`config.mk`:
```
export PLATFORM = asap7
export DESIGN_NAME = mmio_arbiter
export DESIGN_NICKNAME = d
export VERILOG_FILES = /design/src/rtl/mmio_arbiter.sv
export SDC_FILE = /design/constraint.sdc
export NUM_CORES = 1
export LEC_CHECK = 0
export ABC_CLOCK_PERIOD_IN_PS = 230
export BUFFER_PORTS_ARGS = -buffer_cell BUFx2_ASAP7_75t_R
export CAP_MARGIN = 30
export CORE_AREA = 1.5 1.5 17 17.2
export CORNER = TC
export DETAILED_ROUTE_END_ITERATION = 12
export DIE_AREA = 0 0 18.5 18.7
export PLACE_DENSITY = 0.69
export SLEW_MARGIN = 40
export SYNTH_ARGS = -nofsm -noshare
export SYNTH_HDL_FRONTEND = slang
export SYNTH_SLANG_ARGS = --single-unit
```
`constraint.sdc`:
```
# times in ps, capacitances in fF
create_clock -name clk_glb -period 230 [get_ports clk_glb]
set_clock_uncertainty 5 [all_clocks]
set_input_delay 57.5 -clock clk_glb [delete_from_list [all_inputs] [get_ports clk_glb]]
set_output_delay 57.5 -clock clk_glb [all_outputs]
set_load 2 [all_outputs]
```
`src/rtl/mmio_arbiter.sv`:
```
// Purpose: two-master round-robin (or fixed-priority) arbiter for the single I/O-unit register port.
// Latency: io_re/io_we one cycle after grant, ack two cycles after grant, one transaction per 3 cycles.
// Backpressure: requests are level-held; a losing master simply waits for the next IDLE, never dropped.
module mmio_arbiter #(
    parameter int ADDR_W     = 32,
    parameter int DATA_W     = 32,
    parameter int FIXED_PRIO = 0
) (
    input  logic              clk_glb,
    input  logic              rstn,
    input  logic              m0_req,
    input  logic              m0_we,
    input  logic [ADDR_W-1:0] m0_addr,
    input  logic [DATA_W-1:0] m0_din,
    output logic              m0_ack,
    output logic [DATA_W-1:0] m0_rdata,
    input  logic              m1_req,
    input  logic              m1_we,
    input  logic [ADDR_W-1:0] m1_addr,
    input  logic [DATA_W-1:0] m1_din,
    output logic              m1_ack,
    output logic [DATA_W-1:0] m1_rdata,
    output logic [ADDR_W-1:0] io_addr,
    output logic [DATA_W-1:0] io_din,
    output logic              io_re,
    output logic              io_we,
    input  logic [DATA_W-1:0] io_dout
);

    typedef enum logic [1:0] {
        ST_IDLE   = 2'd0,
        ST_ACCESS = 2'd1,
        ST_RESP   = 2'd2
    } state_t;

    state_t            state_q;
    state_t            state_d;
    logic              cur_q;
    logic              last_q;
    logic              gnt_vld;
    logic              gnt_idx;
    logic              gnt_we;
    logic [ADDR_W-1:0] gnt_addr;
    logic [DATA_W-1:0] gnt_din;

    always_ff @(posedge clk_glb) begin
        if (!rstn) begin
            state_q <= ST_IDLE;
        end else begin
            state_q <= state_d;
        end
    end

    always_comb begin
        state_d = state_q;
        case (state_q)
            ST_IDLE:   if (gnt_vld) state_d = ST_ACCESS;
            ST_ACCESS: state_d = ST_RESP;
            ST_RESP:   state_d = ST_IDLE;
            default:   state_d = ST_IDLE;
        endcase
    end

    // On a tie, round-robin hands the port to whichever master did not go last.
    always_comb begin
        gnt_vld = m0_req | m1_req;
        gnt_idx = m1_req;
        if (m0_req && m1_req) begin
            if (FIXED_PRIO != 0) begin
                gnt_idx = 1'b1;
            end else begin
                gnt_idx = ~last_q;
            end
        end
        gnt_we   = gnt_idx ? m1_we   : m0_we;
        gnt_addr = gnt_idx ? m1_addr : m0_addr;
        gnt_din  = gnt_idx ? m1_din  : m0_din;
    end

    always_ff @(posedge clk_glb) begin
        if (!rstn) begin
            cur_q    <= 1'b0;
            last_q   <= 1'b1;
            io_addr  <= '0;
            io_din   <= '0;
            io_re    <= 1'b0;
            io_we    <= 1'b0;
            m0_ack   <= 1'b0;
            m1_ack   <= 1'b0;
            m0_rdata <= '0;
            m1_rdata <= '0;
        end else begin
            case (state_q)
                ST_IDLE: begin
                    if (gnt_vld) begin
                        io_addr <= gnt_addr;
                        io_din  <= gnt_din;
                        io_we   <= gnt_we;
                        io_re   <= ~gnt_we;
                        cur_q   <= gnt_idx;
                    end
                end
                ST_ACCESS: begin
                    io_re  <= 1'b0;
                    io_we  <= 1'b0;
                    last_q <= cur_q;
                    // io_re is still high here only for reads; writes leave rdata alone.
                    if (io_re) begin
                        if (cur_q) m1_rdata <= io_dout;
                        else       m0_rdata <= io_dout;
                    end
                    if (cur_q) m1_ack <= 1'b1;
                    else       m0_ack <= 1'b1;
                end
                ST_RESP: begin
                    m0_ack <= 1'b0;
                    m1_ack <= 1'b0;
                end
                default: begin
                    io_re <= 1'b0;
                    io_we <= 1'b0;
                end
            endcase
        end
    end

endmodule

```
==> summary.md, run 1 <==
| Metric | Value |
|---|---|
| Power Density | 14,700 mW/mm² |
| Root buf cell | BUFx4 |
| Setup TNS | -827 ps |
| Endpoints failing hold | 0 |
| Cells after Synth | 739 |
| Core Area | 238 µm² |
| Slowest cell on crit path | OR4x2 |
| Synth area leaders | DFFHQNx1, OA21x2, OA211x2 |
| Drt total wl | 2.66 mm |
| Tot GR Track Use | 8.74% |
| Maximum clock insertion buffer count | 2 |
| Synth cell types | 19 |
| Pin count of the biggest net entering global routing | 52 |
| Die width | 18.5 µm |
| Layout area overhead | 48.7% |
| FF-to-FF path depth | 6 |
| Cts bufs inserted | 17 |
| Worst reg2reg endpoint | m0_rdata[4] |
| Critical-path cell list | INVx2 > OR4x2 > BUFx6f > BUFx12f > NAND2x1 > OA211x2 |
| Length of routed wiring on M2 | 948 µm |
| Crit. path cell count | 6 |
| Synth top cells by count | DFFHQNx1, INVx1, OA21x2 |
| Fin crit share | 105% |
| Synth Cell Area | 91.7 µm² |
| # clock sinks | 136 |
| M3 WL | 1.07 mm |
| Largest family of logic cells by synthesized area | compound AO/OA/AOI/OAI gates |
| Worst Hold Path EP | m0_rdata[9] |
| Vias per cell | 6.15 |
| Vias in the first global route | 7,409 |
| Max-Cap Viols | 0 |
| Syn Area/Cell | 0.124 µm² |
| Max-slew headroom | 70.1% |
| Worst-path clk slew | 15 ps |
| Simple-gate share of the synthesized area | 13.4% |
| Register area share after synthesis | 43.3% |
| Unrepaired setup endpoints after global routing | true |
| M4 wire len | 482 µm |
| Max Slew Vio Count | 0 |
| FP Rows | 57 |
| Largest area contributor in the netlist | DFFHQNx1 |
| Hold Path Depth | 2 |
| First-pass GRT wire length | 3.88 mm |
| CTS tree | built |
| CP Data Required Time | 293 ps |
| Failing checks | negative setup slack |
| Pre-antenna DRT Iters | 4 |
| WP data arrival | 305 ps |
| Die height | 18.7 µm |
| CP Capture Type | register |
| Status | complete, but fails checks |
| GR Overflow Total | 0 |
| CP delay by family, top | simple AND/OR/NAND/NOR gates |
| Setup-failing EPs final | 183 |
| Async SR Flop Fraction | 0% |
| Crit Path Class | register to register |
| Synthesized-area fraction occupied by xor and xnor cells | 0% |
| Max frequency | 4.14 GHz |
| Final worst slack | -11.7 ps |
| DRC violations left | 0 |
| Io pins | 298 |
| Worst-skew pair later-pin latency | 82 ps |
| CP Max Fanout | 9 |
| Crit path largest cell delay | 60 ps |
| Hpwl dp | 1.86 mm |
| Crit path buf inv count | 3 |
| WHS | 5.50 ps |
| Yosys warning count | 1 |
| H-tree depth | 4 |
| Reg2reg start | state_q[1] |
| Final Critical Period | 242 ps |
| R2R Setup Slk | -12 ps |
| Worst VDD drop | 5.20 mV |
| Via count | 8,001 |
| Leak Pwr | 154 nW |
| Routability congestion estimate | 0.559 |
| Worst hold path type | input port to register |
| HP Start | io_dout[9] |
| Final-stage net count | 1,342 |
| Top FF cell, synth | DFFHQNx1 |
| Number of synthesized register bits | 136 |
| Worst-margin pin slew | 95.6 ps |
| Antenna Diode Count | 0 |
| Starting Density | 38.6% |
| Port Buffers | 297 |
| Worst Setup Start Kind | register |
| Die area | 346 µm² |
| Mapped Nets | 905 |
| Wire per inst | 2.04 µm |
| Post-synthesis adder-cell area fraction | 0% |
| Share of cells above drive strength 1 | 65.8% |
| Top cell type's share of synthesized area | 43.3% |
| Post-synthesis compound-gate area fraction | 30.3% |
| Initial drt markers | 112 |
| Antenna viol nets, final | 0 |
[layout make-up]
type                    count  area (µm²)
fillers                  1201         101
multi-input cells         411        40.5
clock inverters             9       0.744
flip-flops and latches    136        39.7
inverters                 136        5.99
repair buffers            474        41.6
clock buffers              22        4.40
well taps                 114        3.32
[cells by family after synthesis]
kind of cell / Yosys count
flip-flops: 136
AO/OA/AOI/OAI: 271
buffers and inverters: 193
AND/OR/NAND/NOR: 139
[what timing repair did]
| action | in CTS | in global routing |
|---|---|---|
| setup endpoints to repair | 201 | 259 |
| setup buffers | 74 | 33 |
| gates cloned | 5 | 5 |
| hold endpoints to repair | 1 | 57 |
| pin swaps | 2 | 9 |
| gates resized for setup | 153 | 21 |
| hold buffers | 1 | 29 |
[sequential cells by signal, summed over array words and instances (netlist names)]
register	count
m0_ack	1
io_din	32
m1_rdata	32
cur_q	1
m1_ack	1
last_q	1
io_addr	32
io_re	1
state_q	2
m0_rdata	32
io_we	1
[power breakdown]
group / switching [W] / total (W) / internal (W)
sequential: 0.0000173 / 0.000792 / 0.000775
clock: 0.000295 / 0.000707 / 0.000412
combinational: 0.000206 / 0.000503 / 0.000297
total: 0.000518 / 0.00200 / 0.00148
[worst max-delay path by stage]
stage | startpoint | endpoint | slack, ps
5_1_grt | state_q[1] | m0_rdata[7] | -19
3_3_place_gp | state_q[1] | m0_rdata[3] | -6
2_1_floorplan | state_q[1] | m1_rdata[10] | -7
3_5_place_dp | m1_req | io_addr[14] | -8
4_1_cts | io_re | io_re | -9
6_report | state_q[1] | m0_rdata[4] | -12
[stage by stage]
step                      instance area (µm²)  instances  setup slack [ps]  total power [W]  util, %
after floorplan                          91.9        739             -7.38          0.00110        -
final                                     136       1302             -11.7          0.00200     57.3
after CTS                                 129       1235             -8.51          0.00198     54.5
after global routing                      136       1302             -18.7          0.00206     57.3
after detailed placement                  114       1124             -7.84          0.00123     48.2
after global placement                    114       1124             -6.18          0.00123     48.2
[placed cells by master (no fill, tap or decap), drive strengths merged]
cell	count
AND2	66
AND3	4
AO21	65
AO32	2
AOI21	1
BUF	496
DFFHQN	136
INV	145
NAND2	67
NOR2	1
OA21	135
OA211	66
OAI21	2
OR4	2
[layer usage]
layer | GRT usage [%] | share of wire [%] | vias up
M1 | - | - | 3258
M2 | 18.2 | 36 | 3998
M3 | 14.2 | 40 | 589
M4 | 7.74 | 18 | 154
M5 | 3.51 | 5.8 | 2
M6 | 0 | 0 | 0
M7 | 0 | 0 | -
No activity file was read; power rests on OpenSTA's default activity.
==> run 2: changes to the inputs <==
--- a/config.mk
+++ b/config.mk
@@ -6,13 +6,12 @@
 export NUM_CORES = 1
 export LEC_CHECK = 0
 export ABC_CLOCK_PERIOD_IN_PS = 230
-export BUFFER_PORTS_ARGS = -buffer_cell BUFx2_ASAP7_75t_R
 export CAP_MARGIN = 30
 export CORE_AREA = 1.5 1.5 17 17.2
 export CORNER = TC
 export DETAILED_ROUTE_END_ITERATION = 12
 export DIE_AREA = 0 0 18.5 18.7
-export PLACE_DENSITY = 0.69
+export DONT_BUFFER_PORTS = 1
 export SLEW_MARGIN = 40
 export SYNTH_ARGS = -nofsm -noshare
 export SYNTH_HDL_FRONTEND = slang
==> run 2 against run 1 <==
Net effect: the run still ends with negative setup slack unresolved; via count down 6.4%; sequential power is essentially flat; cell area fell by 10%; critical path type unchanged; critical endpoint is now m0_rdata[25]; largest cell class is now multi-input gates.
==> summary.md, run 2 (synthesis results as in run 1) <==
| Metric | Value |
|---|---|
| Maximum clock insertion buffer count | 2 |
| Post-Route Utilization | 51.5% |
| Setup-failing EPs final | 125 |
| Final worst slack | -12.1 ps |
| # clock sinks | 136 |
| Tot GR Track Use | 8.30% |
| Reg power frac | 39.1% |
| Unrepaired setup endpoints after global routing | true |
| Initial drt markers | 109 |
| First-pass GRT wire length | 3.69 mm |
| CTS tree | built |
| Die height | 18.7 µm |
| Switching Power | 0.000531 W |
| Worst reg2reg endpoint | m0_rdata[25] |
| Vias per cell | 6.80 |
| Core Area | 238 µm² |
| Hpwl dp | 1.69 mm |
| Status | complete, but fails checks |
| Vias in the first global route | 6,882 |
| Die area | 346 µm² |
| Footprint of the multi-input gates | 41.9 µm² |
| Power, Total | 0.00203 W |
| FF-to-FF path depth | 5 |
| Pre-antenna DRT Iters | 4 |
| CP startpoint | cur_q |
| Crit Path Class | register to register |
| DRC violations left | 0 |
| CP Data Required Time | 294 ps |
| Power Density | 16,600 mW/mm² |
| Port Buffers | 0 |
| Clock Power Share | 41.5% |
| Worst-margin pin slew | 166 ps |
| Reg2reg start | cur_q |
| Failing checks | negative setup slack |
| Crit. path cell count | 5 |
| Die width | 18.5 µm |
| Worst-skew pair later-pin latency | 83 ps |
| Drt total wl | 2.60 mm |
| Reg area | 39.7 µm² |
| Leak Pwr | 128 nW |
| Final instance area | 123 µm² |
| WP data arrival | 306 ps |
| CP Max Fanout | 10 |
| Starting Density | 38.6% |
| Fillcell total | 1,025 |
| Critical-path cell list | INVx2 > OR4x2 > BUFx10 > NAND2x1 > OA211x2 |
| CP delay by family, top | simple AND/OR/NAND/NOR gates |
| Max-Cap Viols | 0 |
| Crit path largest cell delay | 63 ps |
| Root buf cell | BUFx4 |
| Area after DPL | 91.5 µm² |
| Combinational power share | 19.4% |
| Antenna viol nets, final | 0 |
| Routability congestion estimate | 0.554 |
| Pin count of the biggest net entering global routing | 78 |
| GR Overflow Total | 0 |
| Io pins | 298 |
| Slowest cell on crit path | OR4x2 |
| Antenna Diode Count | 0 |
| Max Slew Vio Count | 0 |
| Worst VDD drop | 5.33 mV |
| Worst Setup Start Kind | register |
| Max-slew headroom | 48.3% |
| Worst hold path type | input port to register |
| H-tree depth | 4 |
| Share of cells above drive strength 1 | 66.5% |
| Most common cell after layout, fill and taps aside | BUFx2 |
| Worst-path clk slew | 16 ps |
| Post-place setup slack | -11.7 ps |
| Crit path buf inv count | 2 |
| Fin crit share | 105% |
| Final-stage net count | 1,141 |
| Commonest cells after routing, fill and taps aside | BUFx2, DFFHQNx1, OA21x2, INVx1, OA211x2 |
| Layout area overhead | 33.7% |
| Endpoints failing hold | 0 |
| Max frequency | 4.13 GHz |
| CP Capture Type | register |
| Internal | 0.00150 W |
| FP Rows | 57 |
| Final Critical Period | 242 ps |
| R2R Setup Slk | -12 ps |
| Via count | 7,491 |
| Sw Ratio | 26.1% |
| Cts bufs inserted | 17 |
| Setup crit end | m0_rdata[25] |
| Wire per inst | 2.36 µm |
==> run 2: cell count changes in the layout (fill, tap and decap cells not counted), moves of 4 or more <==
cell,change
BUFx3,-192
INVx1,-50
INVx2,+50
NAND2x1,-25
NAND2x2,+25
BUFx6f,-7
INVx3,-5
CKINVDCx5p33,+4
==> run 2: worst register-to-register path, stage by stage, from the launching register on <==
cell and delay (ps):
DFFHQNx1 62, INVx2 14, OR4x2 63, BUFx10 37, NAND2x1 19, OA211x2 27
==> run 2: worst min path at each step <==
stage / end / slack, ps / cells after the start / start
2_1_floorplan: state_q[1] / 65 / 1 / state_q[1]
3_3_place_gp: last_q / 68 / 1 / rstn
3_5_place_dp: last_q / 68 / 1 / rstn
4_1_cts: io_addr[16] / -8 / 2 / m0_addr[16]
5_1_grt: io_re / 2 / 3 / m0_we
6_report: io_re / 7 / 3 / m0_we
==> run 2: routing by layer <==
metal	part of all wire, %	track usage, %	vias to the layer above	wire length (µm)
M5	6.1	3.16	0	160
M2	36	17.9	3830	929
M4	16	6.12	144	428
M3	42	14.1	660	1090
M1	-	-	2857	-
M7	0	0	-	0
M6	0	0	0	0
==> run 2: per-stage QoR <==
stage	TNS [ps]	std cells	hold slack, ps
global route	-1662	1102	2.10
finish	-727	1102	6.63
floorplan	-404	739	64.9
CTS	-13.3	1032	-7.58
global placement	-171	817	68.0
detailed placement	-325	817	67.9
==> run 2: cell type report <==
| class | count | share of cell area (%) |
|---|---|---|
| clock inverter | 9 | 1.67 |
| clock buffer | 23 | 4.33 |
| sequential | 136 | 32.4 |
| tap | 114 | 2.71 |
| timing repair buffer | 273 | 19.2 |
| inverter | 136 | 5.49 |
| multi-input combinational | 411 | 34.2 |
==> run 2: repair_timing <==
item                       in CTS  in global routing
gates cloned                    5                  5
hold endpoints to repair      135                 28
hold buffers                  173                 21
setup endpoints to repair      65                194
setup buffers                   5                 44
resized for setup              28                 94
pin swaps                       2                 29
==> run 2: power groups by stage <==
stage / Sequential [W] / Combinational [W] / Clock [W]
global route: 0.000795 / 0.000411 / 0.000871
global placement: 0.000815 / 0.000296 / 0
detailed placement: 0.000815 / 0.000300 / 0
CTS: 0.000793 / 0.000371 / 0.000851
floorplan: 0.000813 / 0.000288 / 0
finish: 0.000794 / 0.000394 / 0.000843
==> run 3: changes to the inputs <==
--- a/config.mk
+++ b/config.mk
@@ -5,13 +5,15 @@
 export SDC_FILE = /design/constraint.sdc
 export NUM_CORES = 1
 export LEC_CHECK = 0
+export ABC_AREA = 1
 export ABC_CLOCK_PERIOD_IN_PS = 230
 export CAP_MARGIN = 30
-export CORE_AREA = 1.5 1.5 17 17.2
+export CORE_AREA = 1.5 1.5 15.5 15.7
 export CORNER = TC
 export DETAILED_ROUTE_END_ITERATION = 12
-export DIE_AREA = 0 0 18.5 18.7
+export DIE_AREA = 0 0 17 17.2
 export DONT_BUFFER_PORTS = 1
+export PLACE_DENSITY = 0.77
 export SLEW_MARGIN = 40
 export SYNTH_ARGS = -nofsm -noshare
 export SYNTH_HDL_FRONTEND = slang
==> run 3 against run 2 <==
Net effect: the run still ends with negative setup slack unresolved; critical path depth shrank 3; largest power group unchanged; global-route usage is 2.6 points higher; highest routed layer unchanged; fmax increased by 1.1%; first-iteration DRC count is 47% higher; cell area rose by 12%; hold slack lost 2.9 ps; worst setup slack better by 2.6 ps; sequential power decreased by 0.9%.
==> summary.md, run 3 <==
| Metric | Value |
|---|---|
| Status | complete, but fails checks |
| Failing checks | negative setup slack |
| # clock sinks | 136 |
| GR Util M3 | 20.7% |
| Worst VDD drop | 6.05 mV |
| Final-stage net count | 1,380 |
| Worst-path clk slew | 19 ps |
| Synth cell types | 19 |
| HP Start | m1_addr[10] |
| DRC violations left | 0 |
| Antenna Diode Count | 0 |
| Syn Area/Cell | 0.110 µm² |
| Io pins | 298 |
| GR Overflow Total | 0 |
| Hpwl dp | 1.76 mm |
| Vias per cell | 6.63 |
| Root buf cell | BUFx4 |
| Register area share after synthesis | 36.5% |
| Tot GR Track Use | 10.9% |
| Max-Cap Viols | 0 |
| Max frequency | 4.18 GHz |
| Worst-skew pair later-pin latency | 82 ps |
| Routability congestion estimate | 0.570 |
| Commonest cells after routing, fill and taps aside | INVx1, BUFx2, DFFHQNx1, OAI21x1, AOI21x1 |
| Die area | 292 µm² |
| FP Rows | 52 |
| Maximum clock insertion buffer count | 2 |
| Layout area overhead | 26.2% |
| GRT busiest layer | M2 |
| Largest area contributor in the netlist | DFFHQNx1 |
| Yosys warning count | 1 |
| Synth top cells by count | INVx1, DFFHQNx1, OAI21x1 |
| Max-slew headroom | 47.5% |
| Async SR Flop Fraction | 0% |
| Synth area leaders | DFFHQNx1, OAI21x1, AOI21x1 |
| Share of cells above drive strength 1 | 26.6% |
| Mapped Nets | 1,154 |
| Cells after Synth | 988 |
| Max Slew Vio Count | 0 |
| Fillcell total | 863 |
| Via count | 8,823 |
| Setup-failing EPs final | 30 |
| First-pass GRT wire length | 4.16 mm |
| CP startpoint | io_re |
| Cts bufs inserted | 17 |
| Final Critical Period | 239 ps |
| Port Buffers | 0 |
| M2 Use GR | 21.9% |
| Vias in the first global route | 8,300 |
| Crit Path Class | register to output port |
| CTS tree | built |
| Fin crit share | 104% |
| WP data arrival | 177 ps |
| Reg2reg start | state_q[0] |
| Core Area | 196 µm² |
| H-tree depth | 4 |
| Leak Pwr | 117 nW |
| Worst-margin pin slew | 168 ps |
| Starting Density | 55.3% |
| Top FF cell, synth | DFFHQNx1 |
| Drt total wl | 2.84 mm |
| CP Max Fanout | 2 |
| Die height | 17.2 µm |
| Number of synthesized register bits | 136 |
| Most common cell after layout, fill and taps aside | INVx1 |
| Top cell type's share of synthesized area | 36.5% |
| Wire per inst | 2.13 µm |
| Pre-antenna DRT Iters | 4 |
| Unrepaired setup endpoints after global routing | true |
| Final worst slack | -9.50 ps |
| Worst Setup Start Kind | register |
| Initial drt markers | 160 |
| Endpoints failing hold | 0 |
| Pin count of the biggest net entering global routing | 78 |
| Post-Route Utilization | 69.9% |
| CP Data Required Time | 168 ps |
| Worst hold path type | input port to register |
| Antenna viol nets, final | 0 |
| Die width | 17 µm |
| Post-place setup slack | 4.52 ps |
| Power Density | 15,600 mW/mm² |
| Power, Total | 0.00213 W |
| Count leader, synth | INVx1 |
| GRT M4 Usage | 6.20% |
| CP Capture Type | output port |
| Synth Cell Area | 109 µm² |
## run 3: cell types whose count changed in the layout (fill, tap and decap cells not counted), moves of 65 or more
cell | before | now
OA211x2 | 66 | 0
OA21x2 | 135 | 2
OR3x1 | 0 | 65
INVx1 | 83 | 292
AOI21x1 | 1 | 130
OAI21x1 | 2 | 133
## run 3: timing repair
action                                 in CTS  in global routing
setup endpoints to repair                   1                 74
pin swaps                                   0                  6
gates cloned                                0                  7
hold buffers                              217                 15
endpoints found under the hold margin     135                 15
setup buffers                               1                 10
## run 3: per-stage QoR
stage	cells	setup TNS [ps]	hold slack (ps)	instance area [µm²]
floorplan	988	0	59.6	109
global placement	1049	0	60.8	110
detailed placement	1049	0	61.2	110
CTS	1299	-13.6	-12.9	132
global route	1331	-359	2.03	137
finish	1331	-81.3	3.72	137
## run 3: layout make-up
| class | count | area [µm²] | share of cell area, % |
|---|---|---|---|
| Tap cell | 104 | 3.03 | 2.21 |
| Timing Repair Buffer | 274 | 24.1 | 17.5 |
| Multi-Input combinational cell | 482 | 50.4 | 36.7 |
| Clock inverter | 8 | 1.17 | 0.850 |
| Inverter | 303 | 13.4 | 9.80 |
| Clock buffer | 24 | 5.41 | 3.94 |
| Sequential cell | 136 | 39.7 | 28.9 |
## run 3: worst max-delay path, stage by stage (launching register included)
cell      delay [ps]
DFFHQNx1          55
INVx1             17
BUFx3             22
## run 3: cell families (layout without fill, tap and decap cells)
logic type / after synthesis / after routing / synth area share, %
buffers and inverters: 371 / 609 / 17.4
AO/OA/AOI/OAI: 330 / 330 / 33.7
AND/OR/NAND/NOR: 151 / 152 / 12.4
flip-flops: 136 / 136 / 36.5
## run 3: report_power, final
part	internal (W)	switching, W
Sequential	0.000770	0.0000167
Combinational	0.000202	0.000319
Clock	0.000514	0.000313
Total	0.00149	0.000649
## run 3: layer usage
layer | part of all wire, % | wire (µm)
M7 | 0 | 0
M2 | 32 | 911
M3 | 47 | 1340
M5 | 6.5 | 185
M6 | 0 | 0
M4 | 14 | 403
## run 3: worst paths after layout
kind	endpoint	slack, ps	cells after the start
worst max-delay path	io_re	-9	2
worst min-delay path	io_addr[10]	4	5
worst max register to register	io_addr[1]	-8	7
worst min register to register	m0_rdata[27]	61	2
